**src/rtl/lamp_safety_monitor.sv**
```systemverilog
// lamp_safety_monitor: checks one-hot lamp codes, phase transitions and dwell time, forcing HOLD on fault
module lamp_safety_monitor #(
  parameter int MAX_DWELL = 56,
  parameter int CNT_W = 8
) (
  input  logic       clk,
  input  logic       reset,
  input  logic [3:0] lampA_in,
  input  logic [3:0] lampB_in,
  input  logic       fault_clr,
  output logic [3:0] lampA_out,
  output logic [3:0] lampB_out,
  output logic       fault,
  output logic [2:0] fault_code,
  output logic [1:0] fault_dir
);
  localparam logic [3:0] HOLD = 4'b0010;
  localparam logic [3:0] P1 = 4'b0100;
  localparam logic [3:0] P2 = 4'b1000;
  localparam logic [3:0] P3 = 4'b0001;
  localparam logic [CNT_W-1:0] DWELL_MAX = CNT_W'(MAX_DWELL);
  localparam logic [CNT_W-1:0] ARM_LAST = CNT_W'(MAX_DWELL - 1);
  localparam logic [CNT_W-1:0] ONE = CNT_W'(1);
  typedef enum logic [1:0] {ARM, RUN, FAULT} state_t;
  function automatic logic valid(input logic [3:0] c);
    return c == HOLD || c == P1 || c == P2 || c == P3;
  endfunction
  function automatic logic legal(input logic [3:0] p, input logic [3:0] n);
    return p == n || (p == HOLD && (n == P1 || n == P2)) || (p == P1 && n == HOLD) ||
           (p == P2 && n == P3) || (p == P3 && n == HOLD);
  endfunction
  function automatic logic [CNT_W-1:0] next_dwell(input logic [CNT_W-1:0] d, input logic same);
    return !same ? ONE : (d == '1 ? d : d + ONE);
  endfunction
  state_t state_q, state_d;
  logic [3:0] out_a_q, out_a_d, out_b_q, out_b_d, prev_a_q, prev_a_d, prev_b_q, prev_b_d;
  logic [CNT_W-1:0] dwell_a_q, dwell_a_d, dwell_b_q, dwell_b_d, arm_q, arm_d;
  logic fault_q, fault_d;
  logic [2:0] code_q, code_d, cause;
  logic [1:0] dir_q, dir_d, enc, trn, dwl, cause_dir;
  logic same_a, same_b;
  assign same_a = lampA_in == prev_a_q;
  assign same_b = lampB_in == prev_b_q;
  assign enc = {!valid(lampB_in), !valid(lampA_in)};
  assign trn = {!legal(prev_b_q, lampB_in), !legal(prev_a_q, lampA_in)};
  assign dwl = {same_b && dwell_b_q == DWELL_MAX, same_a && dwell_a_q == DWELL_MAX};
  assign cause = |enc ? 3'd1 : |trn ? 3'd2 : |dwl ? 3'd3 : 3'd0;
  assign cause_dir = |enc ? enc : |trn ? trn : dwl;
  always_comb begin
    state_d = state_q;
    out_a_d = HOLD;
    out_b_d = HOLD;
    prev_a_d = prev_a_q;
    prev_b_d = prev_b_q;
    dwell_a_d = dwell_a_q;
    dwell_b_d = dwell_b_q;
    arm_d = arm_q;
    fault_d = fault_q;
    code_d = code_q;
    dir_d = dir_q;
    case (state_q)
      ARM: begin
        if (lampA_in == HOLD && lampB_in == HOLD) begin
          state_d = RUN;
          prev_a_d = HOLD;
          prev_b_d = HOLD;
          dwell_a_d = ONE;
          dwell_b_d = ONE;
        end else if (arm_q == ARM_LAST) begin
          state_d = FAULT;
          fault_d = 1'b1;
          code_d = 3'd3;
          dir_d = 2'b11;
        end else begin
          arm_d = arm_q + ONE;
        end
      end
      RUN: begin
        if (cause != 3'd0) begin
          state_d = FAULT;
          fault_d = 1'b1;
          code_d = cause;
          dir_d = cause_dir;
        end else begin
          out_a_d = lampA_in;
          out_b_d = lampB_in;
          prev_a_d = lampA_in;
          prev_b_d = lampB_in;
          dwell_a_d = next_dwell(dwell_a_q, same_a);
          dwell_b_d = next_dwell(dwell_b_q, same_b);
        end
      end
      FAULT: begin
        if (fault_clr) begin
          state_d = ARM;
          fault_d = 1'b0;
          code_d = 3'd0;
          dir_d = 2'b00;
          arm_d = '0;
        end
      end
      default: state_d = ARM;
    endcase
  end
  always_ff @(posedge clk) begin
    if (reset) begin
      state_q <= ARM;
      out_a_q <= HOLD;
      out_b_q <= HOLD;
      prev_a_q <= HOLD;
      prev_b_q <= HOLD;
      dwell_a_q <= '0;
      dwell_b_q <= '0;
      arm_q <= '0;
      fault_q <= 1'b0;
      code_q <= 3'd0;
      dir_q <= 2'b00;
    end else begin
      state_q <= state_d;
      out_a_q <= out_a_d;
      out_b_q <= out_b_d;
      prev_a_q <= prev_a_d;
      prev_b_q <= prev_b_d;
      dwell_a_q <= dwell_a_d;
      dwell_b_q <= dwell_b_d;
      arm_q <= arm_d;
      fault_q <= fault_d;
      code_q <= code_d;
      dir_q <= dir_d;
    end
  end
  assign lampA_out = out_a_q;
  assign lampB_out = out_b_q;
  assign fault = fault_q;
  assign fault_code = code_q;
  assign fault_dir = dir_q;
endmodule

```
**config.mk**
```make
export PLATFORM = ihp-sg13g2
export DESIGN_NAME = lamp_safety_monitor
export DESIGN_NICKNAME = d
export VERILOG_FILES = /design/src/rtl/lamp_safety_monitor.sv
export SDC_FILE = /design/constraint.sdc
export NUM_CORES = 1
export LEC_CHECK = 0
export BUFFER_PORTS_ARGS = -buffer_cell sg13g2_buf_4
export CAP_MARGIN = 20
export CELL_PAD_IN_SITES_DETAIL_PLACEMENT = 0
export CELL_PAD_IN_SITES_GLOBAL_PLACEMENT = 1
export CORE_MARGIN = 20
export CORE_UTILIZATION = 30
export CTS_CLUSTER_SIZE = 7
export DETAILED_ROUTE_END_ITERATION = 12
export PLACE_DENSITY_LB_ADDON = 0.15
export SETUP_SLACK_MARGIN = 0.2
export SKIP_CTS_REPAIR_TIMING = 1
export SYNTH_ARGS = -nofsm -noshare
export SYNTH_HDL_FRONTEND = slang
export SYNTH_SLANG_ARGS = --single-unit
```
**constraint.sdc**
```tcl
create_clock -name clk -period 3.35 [get_ports clk]
set_input_delay 1.005 -clock clk [delete_from_list [all_inputs] [get_ports clk]]
set_output_delay 1.005 -clock clk [all_outputs]
set_load 0.005 [all_outputs]
```
==> flow_metrics.env, run 1 <==
export IMPL_postLayoutCoreUtil_pct=36.29
export IMPL_min_path_type="flip-flop to flip-flop"
export IMPL_maxSlewHeadroom_pct=80.76
export IMPL_power_frac_clock_pct=21.9
export IMPL_outcome="completed"
export IMPL_drtPass1Iterations=4
export IMPL_drcViolationCount=0
export IMPL_groute_usage_overall_pct=4.979
export IMPL_pwr_share_comb_pct=5.2
export IMPL_dpl_hpwl_mm=7.407
export IMPL_clk_path_buf_depth=2
export IMPL_rsz0062_at_grt="false"
export IMPL_port_buffers=23
export IMPL_die_x_um=170.2
export IMPL_yosysTopAreaCell="dfrbpq_1"
export IMPL_cp_arrival_ns=2.75
export IMPL_critPathBufInv=2
export IMPL_seq_area_um2=2302
export IMPL_vias=2563
export IMPL_wire_per_inst_um=23.31
export IMPL_dieArea_um2=28960
export IMPL_p_leak_nw=656.5
export IMPL_start_util_pct=31.45
export IMPL_grt_first_pass_wirelength_mm=16.36
export IMPL_tritoncts_num_buffers=9
export IMPL_required_ns=3.45
export IMPL_cpPeakStageDelay_ns=0.42
export IMPL_switchingPower_mw=0.1665
export IMPL_wl_mm=9.837
export IMPL_cts_tree="built"
export IMPL_tightest_slew_ns=0.4825
export IMPL_diodes=0
export IMPL_power_internal_mw=0.8799
export IMPL_synth_area_leaders="dfrbpq_1 (45%), o21ai_1 (4.6%), nor2_1 (4.3%), a21oi_1 (4.1%), a22oi_1 (4.1%)"
export IMPL_fin_skew_ns=0.006134
export IMPL_ant_nets=0
export IMPL_clk_pin_slew_ns=0.05
export IMPL_cts_sinks=47
export IMPL_postSynthCellCount=342
export IMPL_multiInputGateArea_um2=2529
export IMPL_start_kind="input port"
export IMPL_power_switching_share_pct=15.90
export IMPL_yosys_area_top_type_share_pct=45.30
export IMPL_syn_cell_area_um2=5084
export IMPL_cellPowerDensity_nw_per_um2=178.5
export IMPL_crit_top_cell="o21ai_1"
export IMPL_path_cells="buf_4 -> xor2_1 -> o21ai_1 -> o21ai_1 -> nand3_1 -> nor4_2 -> buf_1 -> o21ai_1 -> a221oi_1"
export IMPL_synth_cell_type_count=36
export IMPL_tap_cell_count=0
export IMPL_fin_crit_ns=2.654
export IMPL_finalNetCount=434
export IMPL_tns_ns=0
export IMPL_gr_total_overflow=0
export IMPL_setup_violations_final=0
export IMPL_path_class="input port to flip-flop"
export IMPL_cts_root_buffer="buf_4"
export IMPL_worstPathMaxFanout=8
export IMPL_area_growth_syn_to_layout_pct=15.38
export IMPL_grt_max_degree=9
export IMPL_peakVddDrop_uv=1529
export IMPL_yosys_warnings=1
export IMPL_viasPerCell=6.073
export IMPL_dr_first_iter_drc_count=123
export IMPL_max_cap_viol_count=0
export IMPL_core_rowCount=33
export IMPL_end_kind="flip-flop"
export IMPL_crit_family="simple AND/OR/NAND/NOR gates"
export IMPL_pwr_share_seq_pct=72.9
export IMPL_h_tree_depth=3
export IMPL_ys_seq_area_share_pct=45.30
export IMPL_die_h_um=170.2
export IMPL_layout_common_cells="dfrbpq_1 (47), tiehi (47), buf_4 (32), nor2_1 (30)"
export IMPL_finalCritPeriodShare_pct=79.22
export IMPL_fillerInstances=1083
export IMPL_gp_congestion=0.4754
export IMPL_drv_fanout=0
export IMPL_grt_antenna_before_repair=0
export IMPL_ios=25
export IMPL_hold_viol=0
export IMPL_cpMaxStageDelayCell="nor4_2"
export IMPL_ys_seq_elements=47
export IMPL_synth_area_per_cell_um2=14.87
export IMPL_coreArea_um2=16170
export IMPL_clock_fmax_mhz=376.8
export IMPL_drive_above_1_share_pct=8.768
export IMPL_drv_slew=0
export IMPL_grt_pass1_vias=2675
export IMPL_clk_latency_ns=0.23
[routing by layer]
| metal | track usage (%) | part of all wire, % | wire length (um) |
|---|---|---|---|
| Metal2 | 11.64 | 50 | 4924 |
| Metal3 | 8.603 | 49 | 4794 |
| Metal4 | 0 | 1.2 | 118 |
| Metal5 | 0 | 0 | 0 |
[cell type report]
| class | instances | share of cell area (%) |
|---|---|---|
| Inverter | 21 | 1.949 |
| Tie cell | 48 | 5.939 |
| Timing Repair Buffer | 37 | 7.423 |
| Sequential cell | 47 | 39.25 |
| Clock inverter | 1 | 0.09279 |
| Multi-Input combinational cell | 259 | 43.12 |
| Clock buffer | 9 | 2.227 |
[through the flow]
step / hold slack (ns) / std cells / area [um2] / power (mW) / worst slack [ns]
after floorplan: 0.2808 / 388 / 5418 / 0.8068 / 1.062
after global placement: 0.2944 / 412 / 5730 / 0.8271 / 0.5364
after detailed placement: 0.2945 / 412 / 5730 / 0.8275 / 0.4849
after CTS: 0.3106 / 422 / 5866 / 1.062 / 0.7540
after global routing: 0.3393 / 422 / 5866 / 1.090 / 0.5498
final: 0.3150 / 422 / 5866 / 1.047 / 0.6960
[path summary, 6_finish.rpt]
path	startpoint	endpoint	slack, ns	cells after the start
worst max-delay path	lampA_in[2]	dwell_b_q[5]	0.70	9
worst min-delay path	fault	fault	0.31	2
worst max register to register	prev_b_q[2]	dwell_b_q[5]	1.34	8
worst min register to register	fault	fault	0.31	2
[synthesized netlist by cell type (all sizes together)]
master and number:
a21o 7, a21oi 24, a221oi 4, a22oi 19
and2 15, and3 2, and4 3, buf 13
dfrbpq 47, inv 21, mux2 1, nand2 27
nand2b 8, nand3 19, nand3b 1, nand4 14
nor2 31, nor2b 12, nor3 9, nor4 10
o21ai 26, or2 8, or3 2, or4 4
tiehi 1, tielo 1, xnor2 2, xor2 11
[registers in the layout, summed over array words and instances (netlist names), 4 cells and up]
signal / flops
arm_q: 8
lampB_out: 4
prev_b_q: 4
dwell_a_q: 8
lampA_out: 4
dwell_b_q: 8
prev_a_q: 4
[worst min-delay path, stage by stage (launching register included)]
cell and delay, ns:
dfrbpq_1 0.18, inv_1 0.03, a221oi_1 0.06
[power by group through the flow]
stage	registers [mW]	logic, mW	clock network, mW
finish	0.763	0.0545	0.230
global route	0.762	0.0614	0.267
CTS	0.762	0.0542	0.246
detailed placement	0.774	0.0540	0
global placement	0.773	0.0537	0
floorplan	0.772	0.0347	0
[logic make-up (layout without fill, tap and decap cells)]
| kind of cell | after synthesis | after routing | share of synthesized area [%] |
|---|---|---|---|
| flip-flops | 47 | 47 | 45.30 |
| other | 2 | 48 | 0.2856 |
| AND/OR/NAND/NOR | 165 | 165 | 29.70 |
| multiplexers | 1 | 1 | 0.3569 |
| XOR/XNOR | 13 | 13 | 3.712 |
| AO/OA/AOI/OAI | 80 | 80 | 15.98 |
| buffers and inverters | 34 | 68 | 4.676 |
Note: power is estimated with default switching activity, not from simulation.
==> run 2: changes to the inputs <==
clock period = 2.6 ns   (was 3.35 ns; I/O delays follow)
==> run 2 against run 1 <==
Net effect:
- clock-buffer cell count unchanged
- largest power group unchanged
- register-to-register slack worse by 0.45 ns
- largest cell class unchanged
- critical path type unchanged
- flip-flop and latch count unchanged
==> flow_metrics.env, run 2 (synthesis gave the netlist of run 1 again) <==
export IMPL_cts_tree="built"
export IMPL_die_h_um=170.2
export IMPL_drive_above_1_share_pct=9.281
export IMPL_layout_common_cells="dfrbpq_1 (47), tiehi (47), buf_4 (32), nor2_1 (30)"
export IMPL_grt_antenna_before_repair=0
export IMPL_finalNetCount=443
export IMPL_power_frac_clock_pct=21.9
export IMPL_drtPass1Iterations=4
export IMPL_wl_mm=10.05
export IMPL_cp_arrival_ns=2.27
export IMPL_cts_root_buffer="buf_4"
export IMPL_power_switching_share_pct=15.88
export IMPL_r2r_cells=8
export IMPL_required_ns=2.72
export IMPL_rsz0062_at_grt="false"
export IMPL_start_kind="input port"
export IMPL_min_to="dwell_b_q[5]"
export IMPL_clk_latency_ns=0.24
export IMPL_cellPowerDensity_nw_per_um2=226.7
export IMPL_cp_startpoint="lampA_in[3]"
export IMPL_grt_pass1_vias=2622
export IMPL_cts_sinks=47
export IMPL_wl_metal4_um=98
export IMPL_r2r_end="lampA_out[3]"
export IMPL_cpMaxStageDelayCell="or4_1"
export IMPL_switchingPower_mw=0.2142
export IMPL_diodes=0
export IMPL_finalCritPeriodShare_pct=82.73
export IMPL_port_buffers=23
export IMPL_ant_nets=0
export IMPL_maxSlewHeadroom_pct=79.99
export IMPL_rrSetupSlack_ns=0.89
export IMPL_setup_violations_final=0
export IMPL_hold_viol=0
export IMPL_ios=25
export IMPL_min_path_type="flip-flop to flip-flop"
export IMPL_vias=2517
export IMPL_pwr_share_comb_pct=5.3
export IMPL_dp_cells=421
export IMPL_crit_top_cell="o21ai_1"
export IMPL_outcome="completed"
export IMPL_area_growth_syn_to_layout_pct=17.06
export IMPL_dr_first_iter_drc_count=84
export IMPL_h_tree_depth=3
export IMPL_reg2reg_from="prev_b_q[2]"
export IMPL_min_from="dwell_b_q[5]"
export IMPL_drcViolationCount=0
export IMPL_dieArea_um2=28960
export IMPL_grt_first_pass_wirelength_mm=16.03
export IMPL_whs_ns=0.3124
export IMPL_postLayoutCoreUtil_pct=36.81
export IMPL_peakVddDrop_uv=3182
export IMPL_tap_cell_count=0
export IMPL_viasPerCell=5.840
export IMPL_groute_usage_overall_pct=4.889
export IMPL_tritoncts_num_buffers=9
export IMPL_worstPathMaxFanout=7
export IMPL_start_util_pct=31.45
export IMPL_cpPeakStageDelay_ns=0.31
export IMPL_end_kind="flip-flop"
export IMPL_tns_ns=0
export IMPL_p_leak_nw=655.8
export IMPL_grt_max_degree=9
export IMPL_coreArea_um2=16170
export IMPL_tightest_slew_ns=0.5017
export IMPL_gr_total_overflow=0
export IMPL_wl_metal2_mm=5.289
export IMPL_fin_skew_ns=0.008373
export IMPL_power_internal_mw=1.134
export IMPL_path_class="input port to flip-flop"
export IMPL_clk_path_buf_depth=2
export IMPL_gp_congestion=0.4742
export IMPL_clk_pin_slew_ns=0.05
export IMPL_dpl_hpwl_mm=7.737
export IMPL_min_path_cells=2
export IMPL_critPathBufInv=2
export IMPL_drv_slew=0
export IMPL_fin_crit_ns=2.151
export IMPL_clock_fmax_mhz=464.9
export IMPL_drv_fanout=0
export IMPL_wl_metal3_mm=4.655
export IMPL_pwr_share_seq_pct=72.8
export IMPL_crit_family="simple AND/OR/NAND/NOR gates"
export IMPL_fin_cells=431
export IMPL_max_cap_viol_count=0
export IMPL_wire_per_inst_um=23.33
export IMPL_core_rowCount=33
export IMPL_die_x_um=170.2
export IMPL_reg_top3="arm_q x8, dwell_a_q x8, dwell_b_q x8"
export IMPL_path_cells="buf_4 -> xor2_1 -> o21ai_1 -> o21ai_1 -> nand3_1 -> or4_1 -> buf_1 -> nor2_2 -> and2_1"
[run 2: cell type report]
class	instances	area, um2
tie	48	348.4
fill	1063	10220
timing repair buffer	46	520.7
clock buffer	9	130.6
inverter	21	114.3
sequential	47	2302
multi-input combinational	259	2529
clock inverter	1	5.443
[run 2: layer usage]
layer	vias to the layer above	GRT usage [%]	share of wire, %
Metal1	1377	-	-
Metal2	1113	11.94	53
Metal3	25	8.057	46
Metal4	2	0	0.97
Metal5	-	0	0.11
[run 2: worst max path at each step]
stage,end,slack [ns],cells after the start
floorplan,dwell_a_q[1],0.54,9
global placement,lampA_out[3],0.24,9
detailed placement,lampA_out[3],0.23,9
CTS,lampA_out[3],0.49,9
global route,dwell_a_q[4],0.38,10
finish,lampA_out[3],0.45,9
[run 2: power by group through the flow]
stage          combinational, mW  sequential (mW)  clock, mW
2_1_floorplan             0.0447            0.995          0
3_3_place_gp              0.0704            0.996          0
3_5_place_dp              0.0704            0.996          0
4_1_cts                   0.0708            0.982      0.316
5_1_grt                   0.0801            0.982      0.338
6_report                  0.0712            0.983      0.295
[run 2: worst reg2reg max path: stages, from the launching register on]
cell and delay (ns):
dfrbpq_1 0.23, xor2_1 0.12, nor4_1 0.27, nor2b_1 0.10, and2_1 0.13, or4_1 0.26, buf_1 0.18, nor2_2 0.18
and2_1 0.13
[run 2: through the flow]
stage	area (um2)	power [mW]	setup slack, ns
6_report	5951	1.349	0.4490
3_3_place_gp	5815	1.067	0.2382
5_1_grt	5951	1.400	0.3759
2_1_floorplan	5418	1.039	0.5375
4_1_cts	5951	1.369	0.4861
3_5_place_dp	5815	1.067	0.2261
==> run 3: changes to the inputs <==
clock period = 2.1 ns   (was 2.6 ns; I/O delays follow)
==> run 3 against run 2 <==
Net effect:
- sequential power up 24%
- combinational power up 29%
- clock power up 23%
- clock-buffer cell count unchanged
- wire length down 1.7%
- via count up 3.3%
- cell count up 3.2%
- power up 24%
- register-to-register slack worse by 0.36 ns
- critical path type unchanged
- largest power group unchanged
- highest routed layer is now Metal4
==> flow_metrics.env, run 3 (synthesis gave the netlist of run 1 again) <==
export IMPL_outcome="completed"
export IMPL_groute_usage_overall_pct=4.775
export IMPL_fin_crit_ns=1.830
export IMPL_wl_metal3_mm=4.560
export IMPL_start_util_pct=31.45
export IMPL_finalCritPeriodShare_pct=87.15
export IMPL_port_buffers=23
export IMPL_fillerInstances=1073
export IMPL_reg2reg_from="prev_b_q[3]"
export IMPL_wl_metal2_mm=5.105
export IMPL_gp_congestion=0.4758
export IMPL_grt_antenna_before_repair=0
export IMPL_cts_root_buffer="buf_4"
export IMPL_min_to="fault"
export IMPL_drive_above_1_share_pct=10.56
export IMPL_die_x_um=170.2
export IMPL_drcViolationCount=0
export IMPL_end_kind="flip-flop"
export IMPL_hold_viol=0
export IMPL_clock_fmax_mhz=546.4
export IMPL_rsz0062_at_grt="false"
export IMPL_tritoncts_num_buffers=9
export IMPL_clk_pin_slew_ns=0.05
export IMPL_required_ns=2.20
export IMPL_drv_slew=0
export IMPL_drv_fanout=0
export IMPL_h_tree_depth=3
export IMPL_ios=25
export IMPL_r2r_cells=8
export IMPL_die_h_um=170.2
export IMPL_dieArea_um2=28960
export IMPL_clk_latency_ns=0.23
export IMPL_dpl_hpwl_mm=7.621
export IMPL_gr_total_overflow=0
export IMPL_p_leak_nw=644.7
export IMPL_cpPeakStageDelay_ns=0.24
export IMPL_wl_metal4_um=218
export IMPL_reg_top3="arm_q x8, dwell_a_q x8, dwell_b_q x8"
export IMPL_r2r_end="lampA_out[2]"
export IMPL_drtPass1Iterations=4
export IMPL_cts_sinks=47
export IMPL_rrSetupSlack_ns=0.53
export IMPL_coreArea_um2=16170
export IMPL_cts_tree="built"
export IMPL_maxSlewHeadroom_pct=86.49
export IMPL_dr_first_iter_drc_count=69
export IMPL_core_rowCount=33
export IMPL_fin_skew_ns=0.006691
export IMPL_min_path_type="flip-flop to flip-flop"
export IMPL_grt_first_pass_wirelength_mm=15.82
export IMPL_grt_max_degree=9
export IMPL_tightest_slew_ns=0.3387
export IMPL_diodes=0
export IMPL_worstPathMaxFanout=7
export IMPL_clk_path_buf_depth=2
export IMPL_cpMaxStageDelayCell="nor4_2"
export IMPL_viasPerCell=5.840
export IMPL_setup_violations_final=0
export IMPL_cellPowerDensity_nw_per_um2=275.4
export IMPL_wl_mm=9.884
export IMPL_post_route_worst_setup_slack_ns=0.2699
export IMPL_start_kind="input port"
export IMPL_finalNetCount=457
export IMPL_area_growth_syn_to_layout_pct=19.45
export IMPL_grt_pass1_vias=2641
export IMPL_postLayoutCoreUtil_pct=37.56
export IMPL_cp_arrival_ns=1.93
export IMPL_layout_common_cells="dfrbpq_1 (47), tiehi (47), buf_4 (34), nor2_1 (29), buf_1 (29)"
export IMPL_path_class="input port to flip-flop"
export IMPL_min_from="fault"
export IMPL_peakVddDrop_uv=4544
export IMPL_path_cells="buf_4 -> or2_1 -> a21o_1 -> o21ai_1 -> nand3_1 -> nor4_2 -> buf_4 -> buf_1 -> nand4_1 -> o21ai_1"
export IMPL_tap_cell_count=0
export IMPL_dpl_worst_slack_ns=-0.07523
export IMPL_wire_per_inst_um=22.21
export IMPL_max_cap_viol_count=0
export IMPL_ant_nets=0
export IMPL_vias=2599
export IMPL_min_path_cells=2
==> run 3: layer usage <==
layer	GRT usage, %	vias up	part of all wire (%)
Metal1	-	1406	-
Metal4	0	0	2.2
Metal2	11.76	1149	52
Metal5	0	-	0
Metal3	7.790	44	46
==> run 3: final cells by class <==
class                           instances  area, um2  share of cell area, %
Sequential cell                        47       2302                  37.91
Multi-Input combinational cell        259       2544                  41.89
Clock buffer                            9      130.6                  2.151
Tie cell                               48      348.4                  5.736
Clock inverter                          1      5.443                0.08963
Inverter                               21      114.3                  1.882
Timing Repair Buffer                   60      627.8                  10.34
==> run 3: worst max path at each step <==
stage	start	endpoint	slack (ns)	depth (start not counted)
final	lampB_in[3]	dwell_b_q[2]	0.27	10
after floorplan	lampB_in[3]	dwell_a_q[1]	0.23	9
after CTS	lampA_in[2]	dwell_a_q[2]	0.18	10
after global placement	lampA_in[2]	dwell_a_q[2]	-0.08	10
after global routing	lampA_in[1]	dwell_b_q[3]	0.20	11
after detailed placement	lampA_in[2]	dwell_a_q[2]	-0.08	10
==> run 3: per-stage QoR <==
stage / total power, mW / setup TNS [ns] / instances / hold WS (ns) / instance area, um2
6_report: 1.673 / 0 / 445 / 0.3184 / 6073
5_1_grt: 1.736 / 0 / 445 / 0.3488 / 6073
4_1_cts: 1.691 / 0 / 439 / 0.3234 / 5997
3_5_place_dp: 1.323 / -0.3597 / 429 / 0.3103 / 5861
3_3_place_gp: 1.323 / -0.5477 / 429 / 0.3069 / 5861
2_1_floorplan: 1.287 / 0 / 388 / 0.2808 / 5418
==> run 3: critical path, delay by kind of cell <==
kind            cells  cell delay [ns]
buf+inv             3             0.34
compound gates      3             0.32
simple gates        4             0.64
==> run 3: power by group <==
part	total, mW	internal (mW)	switching [mW]
Sequential	1.22	1.21	0.00694
Combinational	0.0920	0.0379	0.0540
Clock	0.363	0.159	0.203
